==> config.mk <==
export PLATFORM = asap7
export DESIGN_NAME = traffic_light_monitor
export DESIGN_NICKNAME = d
export VERILOG_FILES = /design/src/rtl/traffic_light_monitor.sv
export SDC_FILE = /design/constraint.sdc
export NUM_CORES = 1
export LEC_CHECK = 0
export ABC_AREA = 1
export BUFFER_PORTS_ARGS = -buffer_cell BUFx4_ASAP7_75t_R
export CAP_MARGIN = 20
export CORE_MARGIN = 1
export CORE_UTILIZATION = 25
export CORNER = WC
export CTS_CLUSTER_SIZE = 10
export DETAILED_ROUTE_END_ITERATION = 16
export PLACE_DENSITY = 0.46
export SYNTH_ARGS = -nofsm -noshare
export SYNTH_HDL_FRONTEND = slang
export SYNTH_SLANG_ARGS = --single-unit
==> constraint.sdc <==
# times in ps, capacitances in fF
create_clock -name clk -period 860 [get_ports clk]
set_input_delay 172 -clock clk [delete_from_list [all_inputs] [get_ports clk]]
set_output_delay 172 -clock clk [all_outputs]
set_load 5 [all_outputs]
==> src/rtl/traffic_light_monitor.sv <==
// traffic_light_monitor: checks a two-road one-hot {R,Y,G} light bus for encoding, conflict,
// colour order and dwell violations, latching a fault with sticky flags.
module traffic_light_monitor #(
    parameter int CNT_W      = 32,
    parameter int MIN_RED    = 2,
    parameter int MIN_YELLOW = 2,
    parameter int MIN_GREEN  = 2,
    parameter int MAX_DWELL  = 20_000_000
) (
    input  logic        clk,
    input  logic        rst,
    input  logic [2:0]  main_road,
    input  logic [2:0]  side_road,
    input  logic        fault_clr,
    output logic        fault,
    output logic [4:0]  err_flags,
    output logic [2:0]  first_err,
    output logic [15:0] cycles_done
);
    localparam logic [2:0] RED = 3'b100;
    localparam logic [2:0] YEL = 3'b010;
    localparam logic [2:0] GRN = 3'b001;
    localparam logic [CNT_W-1:0] DMAX = CNT_W'(MAX_DWELL);
    localparam logic [CNT_W-1:0] DONE = CNT_W'(1);

    typedef enum logic [1:0] {SYNC, RUN, FLT} state_t;

    state_t           r_state, w_state;
    logic [2:0]       r_col   [2];
    logic [2:0]       w_col   [2];
    logic [CNT_W-1:0] r_dwell [2];
    logic [CNT_W-1:0] w_dwell [2];
    logic [2:0]       w_road  [2];
    logic [1:0]       r_armed, w_armed, r_valid, w_valid, w_ok;
    logic [4:0]       r_flags, w_flags, w_err;
    logic [2:0]       r_first, w_first;
    logic [15:0]      r_cycles, w_cycles;

    always_ff @(posedge clk or posedge rst) begin
        if (rst) begin
            r_state  <= SYNC;
            r_col    <= '{default: '0};
            r_dwell  <= '{default: '0};
            r_armed  <= '0;
            r_valid  <= '0;
            r_flags  <= '0;
            r_first  <= '0;
            r_cycles <= '0;
        end else begin
            r_state  <= w_state;
            r_col    <= w_col;
            r_dwell  <= w_dwell;
            r_armed  <= w_armed;
            r_valid  <= w_valid;
            r_flags  <= w_flags;
            r_first  <= w_first;
            r_cycles <= w_cycles;
        end
    end

    always_comb begin
        w_state  = r_state;
        w_col    = r_col;
        w_dwell  = r_dwell;
        w_armed  = r_armed;
        w_valid  = r_valid;
        w_flags  = r_flags;
        w_first  = r_first;
        w_cycles = r_cycles;
        w_err    = '0;
        w_road[0] = main_road;
        w_road[1] = side_road;
        for (int i = 0; i < 2; i++)
            w_ok[i] = (w_road[i] == RED) || (w_road[i] == YEL) || (w_road[i] == GRN);
        if (r_state == SYNC) begin
            if (&w_ok) begin
                for (int i = 0; i < 2; i++) begin
                    w_col[i]   = w_road[i];
                    w_dwell[i] = DONE;
                    w_armed[i] = 1'b0;
                    w_valid[i] = 1'b1;
                end
                w_state = RUN;
            end
        end else begin
            for (int i = 0; i < 2; i++) begin
                if (!w_ok[i]) begin
                    w_err[0]   = 1'b1;
                    w_valid[i] = 1'b0;
                end else if (!r_valid[i]) begin
                    w_col[i]   = w_road[i];
                    w_dwell[i] = DONE;
                    w_armed[i] = 1'b0;
                    w_valid[i] = 1'b1;
                end else if (w_road[i] == r_col[i]) begin
                    if (r_dwell[i] == DMAX) w_err[4] = 1'b1;
                    else w_dwell[i] = r_dwell[i] + DONE;
                end else begin
                    if (!((r_col[i] == RED && w_road[i] == YEL) ||
                          (r_col[i] == YEL && w_road[i] == GRN) ||
                          (r_col[i] == GRN && w_road[i] == RED))) w_err[2] = 1'b1;
                    if (r_armed[i] && r_dwell[i] < (r_col[i] == RED ? CNT_W'(MIN_RED) :
                        r_col[i] == YEL ? CNT_W'(MIN_YELLOW) : CNT_W'(MIN_GREEN))) w_err[3] = 1'b1;
                    w_col[i]   = w_road[i];
                    w_dwell[i] = DONE;
                    w_armed[i] = 1'b1;
                end
            end
            w_err[1] = &w_ok && !main_road[2] && !side_road[2];
            if (w_ok[0] && r_valid[0] && r_col[0] == RED && main_road == YEL && r_cycles != 16'hFFFF)
                w_cycles = r_cycles + 16'd1;
            w_flags = r_flags | w_err;
            if (r_state == RUN && |w_err) begin
                w_state = FLT;
                w_first = w_err[0] ? 3'd1 : w_err[1] ? 3'd2 : w_err[2] ? 3'd3 : w_err[3] ? 3'd4 : 3'd5;
            end
        end
        // clear wins over anything detected on the same sample
        if (fault_clr) begin
            w_state  = SYNC;
            w_flags  = '0;
            w_first  = '0;
            w_cycles = '0;
            w_valid  = '0;
            w_armed  = '0;
            w_dwell  = '{default: '0};
        end
    end

    assign fault       = (r_state == FLT);
    assign err_flags   = r_flags;
    assign first_err   = r_first;
    assign cycles_done = r_cycles;
endmodule

* Word-level counts from Yosys, hierarchy flattened *
Index checks and enable logic that the tools add are counted.

operators by class
  $add $sub $neg = 3
  multipliers = 0
  divide/modulo/power cells = 0
  magnitude comparators = 2
  eq/ne operators = 28
  shifts and indexed selects = 0
  multiplexer cells = 67
  bitwise logic cells = 1
  reductions and logical operators = 44

operators with widths
  operator                                                      count
  2-to-1 mux 32 bit                                             8
  2-to-1 mux 64 bit                                             3
  adder 32 x 1 -> 32 bit (second input constant)                2
  == test 32 x 25 -> 1 bit (second input constant)              2
  less-than comparator 32 x 2 -> 1 bit (second input constant)  2
  2-to-1 mux 3 bit                                              17
  2-to-1 mux 16 bit                                             3
  2-to-1 mux 2 bit                                              12
  2-to-1 mux 1 bit                                              20
  AND reduction 3 bit                                           6
  adder 16 x 1 -> 16 bit (second input constant)                1
  inequality test 16 bit (second input constant)                1
  logical AND 1 bit                                             15
  == test 3 x 1 -> 1 bit (second input constant)                4
  == test 3 x 2 -> 1 bit (second input constant)                4
  == test 3 bit (second input constant)                         4
  2-to-1 mux 6 bit                                              2
  2-to-1 mux 5 bit                                              2
  inequality test 5 bit (second input constant)                 2
  nonzero test 3 bit                                            3
  logical OR 1 bit                                              8
  inequality test 4 bit (second input constant)                 2
  AND reduction 2 bit                                           4
  nonzero test 2 bit                                            4
  other kinds (11)                                              14

word-level totals
  flip-flop bits (word level) = 100
  bits in latches = 0
  RAM bits = 0
  memory bits (read-only) = 0
  input port bits = 9
  logic and storage cells = 156
  memories kept = 0

* Logic depth before layout (Yosys ltp) *
  word-level depth = 20
  gate-level depth with buffers = 13

* Worst setup path before layout *
No wires, ideal clock.

  kind = input -> register
  start point = input port side_road[2]
  end point = register r_dwell[46] in the netlist's numbering
  setup time = 33.8 ps
  arrival time = 578.8 ps
  required time = 826.2 ps
  path slack = 247.3 ps
  stages on the path = 13
  cell sequence = INVx1 > AND3x1 > NOR2x1 > NAND2x2 > INVx2 > AO21x1 > AOI21x1 > NAND2x2 > INVx2 > BUFx3 > NAND2x1 > NAND2x1 > AND2x2

between the ends
  word-level cells in the longest chain between the ends = 6
  elaborated cells between the ends (all ways) = 8

ends and longest elaborated chain
  item                                                     RTL line  source
  start: declaration                                       13        input logic [2:0] side_road,
  == test 3 bit or == test 3 x 2 -> 1 bit (tied branches)  74        w_ok[i] = (w_road[i] == RED) || (w_road[i] == YEL) || (w_road[i] == GRN);
  logical OR 1 bit                                         74
  logical OR 1 bit (*)                                     74
  AND reduction 2 bit (*)                                  76        if (&w_ok) begin
  inequality test 3 x 2 -> 1 bit (no line) (*)             -
  AND reduction 3 bit (no line) (*)                        -
  end signal: assignment                                   52        r_dwell <= w_dwell;
  end: declaration                                         31        logic [CNT_W-1:0] r_dwell [2];

Mark *: on every way between the ends. The rest lies on a longest branch, timed or not.
A chain may end at the register's enable or synchronous reset.

* Worst setup path in the final report *
  start point = register r_cycles[0] (netlist: cycles_done[0])
  end point = register r_cycles[14] (netlist: cycles_done[14])

between the ends
  word-level cells in the longest chain between the ends = 4
  elaborated cells between the ends (all ways) = 8

ends and longest elaborated chain
  item                                                              RTL line  source
  start: declaration                                                37        logic [15:0] r_cycles, w_cycles;
  start signal: assignment                                          57        r_cycles <= w_cycles;
  adder 16 x 1 -> 16 bit or inequality test 16 bit (tied branches)  111, 110
  2-to-1 mux 16 bit or logical AND 1 bit (tied branches)            110       if (w_ok[0] && r_valid[0] && r_col[0] == RED && main_road == YEL && r_cycles != 16'hFFFF)
  2-to-1 mux 16 bit or nonzero test 2 bit (tied branches)           -
  2-to-1 mux 16 bit or AND reduction 2 bit (tied branches)          -

Parallel ways exist; a longest one is shown, timed or not. The select of a mux whose other input is x is not followed.

==> flow_summary.toml <==
[route]
ant_nets = 0
viasPerCell = 6.48
dr_total_vias = 7454
drc = 0
first_iter_violations = 143
finalWirelength_um = 2300
first_pass_iters = 3
drt-wirelength-per-cell_um = 2.00

[pwr]
p_leak_nw = 1320
peakVddDrop_mv = 0.599
power_density_nw_per_um2 = 1520
power_mw = 0.183

[floorplanning]
row_count = 76
io_pins = 34
die_h_um = 22.8
fp.dieW_um = 22.8
dieArea_sq_um = 520
core_sq_um = 426
start_util = 0.254

[cells_and_area]
final_common_cell = "INVx1"
final_cell_mix = "131 x INVx1, 112 x NOR2x1, 110 x NAND2x1, 100 x DFFASRHQNx1, 100 x TIEHIx1"
multi_input_area_sq_um = 60.9
area_growth_pct = 11.2
final_layout_size_suffix_gt1_frac = 0.165
ff_latch_area_sq_um = 37.9
fin_nets = 1002
diodes = 0
fill_cells = 2003

[global_route]
grt_pass1_vias = 6823
grt-ovfl-total = 0
grt_max_degree = 62
grt_pass1_wl_um = 3640
track_usage = 0.0559

[min_path]
hp-class = "reg -> reg"

[logic_synthesis]
synth_cells = 882
seq_area_frac_synth = 0.351
async_reset_ff_frac = 1.00
syn_area_per_cell_sq_um = 0.123
ys_warn_count = 1
synth_area_sq_um = 108
synth_area_leaders = "DFFASRHQNx1 35%, NOR2x1 9.1%, NAND2x1 8.9%"
synth-main-ff-cell = "DFFASRHQNx1"
ys_types = 36
ys_seq_elements = 100
yosysTopAreaCell = "DFFASRHQNx1"
synth.top_cell.area_share = 0.351

[critical_path]
regToRegSetupSlack_ps = 205
cp-start-kind = "flip-flop"
crit_arrival_ps = 731
crit_path_end_kind = "flip-flop"
cp_max_fo = 17
worst-endpoint-required_ps = 936
critPathKind = "reg -> reg"

[sta]
clock_skew_ps = 9.83
setup_viol = 0
finalCritPeriodShare = 0.762
fmax_mhz = 1530
finalSetupTns_ps = 0
relSlewSlack = 0.226
finalMaxSlewViolations = 0
hold_viol = 0
period_needed_ps = 655
rsz0062_at_grt = "false"
tightest_slew_ps = 248

[job]
max_cap_violations = 0

[run_status]
outcome = "finished clean"

[placed_design]
place.gp.congestion = 0.527
portBuffers = 33
place_hpwl_um = 1730

[clocking]
post-cts-setup-buffer-count = 0
cts.sinks = 100
ctsResizeCount = 0
clk_pin_slew_worst_paths_ps = 52
holdBufCountCts = 0
cts_max_path_buffers = 2
cts_max_level = 3
cts_tree = "done"
clock-root-buffer = "BUFx4"
cts_made_buffers = 9
clkLatencyLatePin_ps = 107
-- cells in the mapped netlist (2+ instances only) --
master,number
AND2x2,40
AND3x1,62
AND4x1,19
AND5x1,3
AO21x1,53
AO22x1,3
AO32x1,13
AOI21x1,23
BUFx2,35
BUFx3,3
DFFASRHQNx1,100
INVx1,134
INVx2,6
INVx4,2
NAND2x1,110
NAND2x2,5
NAND3x1,20
NAND3x2,2
NOR2x1,112
NOR2x2,3
NOR3x1,10
OA21x2,28
OAI21x1,53
OAI22x1,6
OR3x1,11
XNOR2x2,3
XOR2x2,14
-- layout make-up --
class / count / area share
timing repair buffer: 39 / 0.0321
inverter: 143 / 0.0543
clock inverter: 6 / 0.00897
multi-input combinational: 600 / 0.507
tie: 100 / 0.0364
tap: 152 / 0.0369
clock buffer: 10 / 0.00934
sequential: 100 / 0.315
-- critical path: stages (launching register included) --
cell	delay, ps
DFFASRHQNx1	122
INVx4	25
NAND2x2	22
NOR2x2	29
NAND2x2	28
NOR2x2	31
NAND3x2	28
NOR2x2	34
NAND3x2	27
OAI21x1	119
NAND2x2	85
INVx4	33
NAND2x1	22
OAI21x1	13
-- metal layers --
layer  track usage  routed length [um]  up-vias
M2           0.125                 941     4243
M6               0                   0        0
M7               0                   0        -
M5         0.00713                  24        0
M1               -                   -     2967
M3           0.122                1220      217
M4          0.0162                 106       27
-- sequential cells by signal, summed over array words and instances (netlist names) --
register	flops
r_valid	2
r_dwell	64
err_flags	5
r_col	6
r_state	2
r_armed	2
first_err	3
cycles_done	16
-- stage by stage --
step | hold slack (ps) | area [sq um] | instances | utilization | setup slack (ps)
final | 82.6 | 120 | 1150 | 0.283 | 205
after global routing | 88.2 | 120 | 1150 | 0.283 | 164
after CTS | 83.5 | 120 | 1150 | 0.283 | 199
after detailed placement | 84.2 | 118 | 1134 | 0.277 | 126
after global placement | 84.4 | 118 | 1134 | 0.277 | 139
after floorplan | 80.7 | 112 | 981 | - | 219
-- power by group --
| part | total [mW] | switching (mW) | internal (mW) |
|---|---|---|---|
| sequential | 0.0726 | 0.00548 | 0.0669 |
| combinational | 0.0444 | 0.0269 | 0.0164 |
| clock | 0.0659 | 0.0430 | 0.0228 |
-- path summary, 6_finish.rpt --
| path | from | end | cells after the start |
|---|---|---|---|
| max in group asynchronous | rst | first_err[1]$_DFFE_PP0P_ | 3 |
| setup / recovery | cycles_done[0]$_DFFE_PP0P_ | cycles_done[14]$_DFFE_PP0P_ | 13 |
| setup reg to reg | cycles_done[0]$_DFFE_PP0P_ | cycles_done[14]$_DFFE_PP0P_ | 13 |
| min in group asynchronous | rst | r_dwell[27]$_DFFE_PP0P_ | 2 |
| hold / removal | cycles_done[6]$_DFFE_PP0P_ | cycles_done[6]$_DFFE_PP0P_ | 1 |
| hold reg to reg | cycles_done[6]$_DFFE_PP0P_ | cycles_done[6]$_DFFE_PP0P_ | 1 |
-- logic make-up (layout without fill, tap and decap cells) --
kind of cell,count (synthesis),count (layout),synth area share
AND/OR/NAND/NOR,400,400,0.356
AO/OA/AOI/OAI,183,183,0.182
buffers and inverters,181,198,0.0857
flip-flops,100,100,0.351
XOR/XNOR,17,17,0.0252
other,1,100,0.000404
Power figures use the tool's default switching activity.
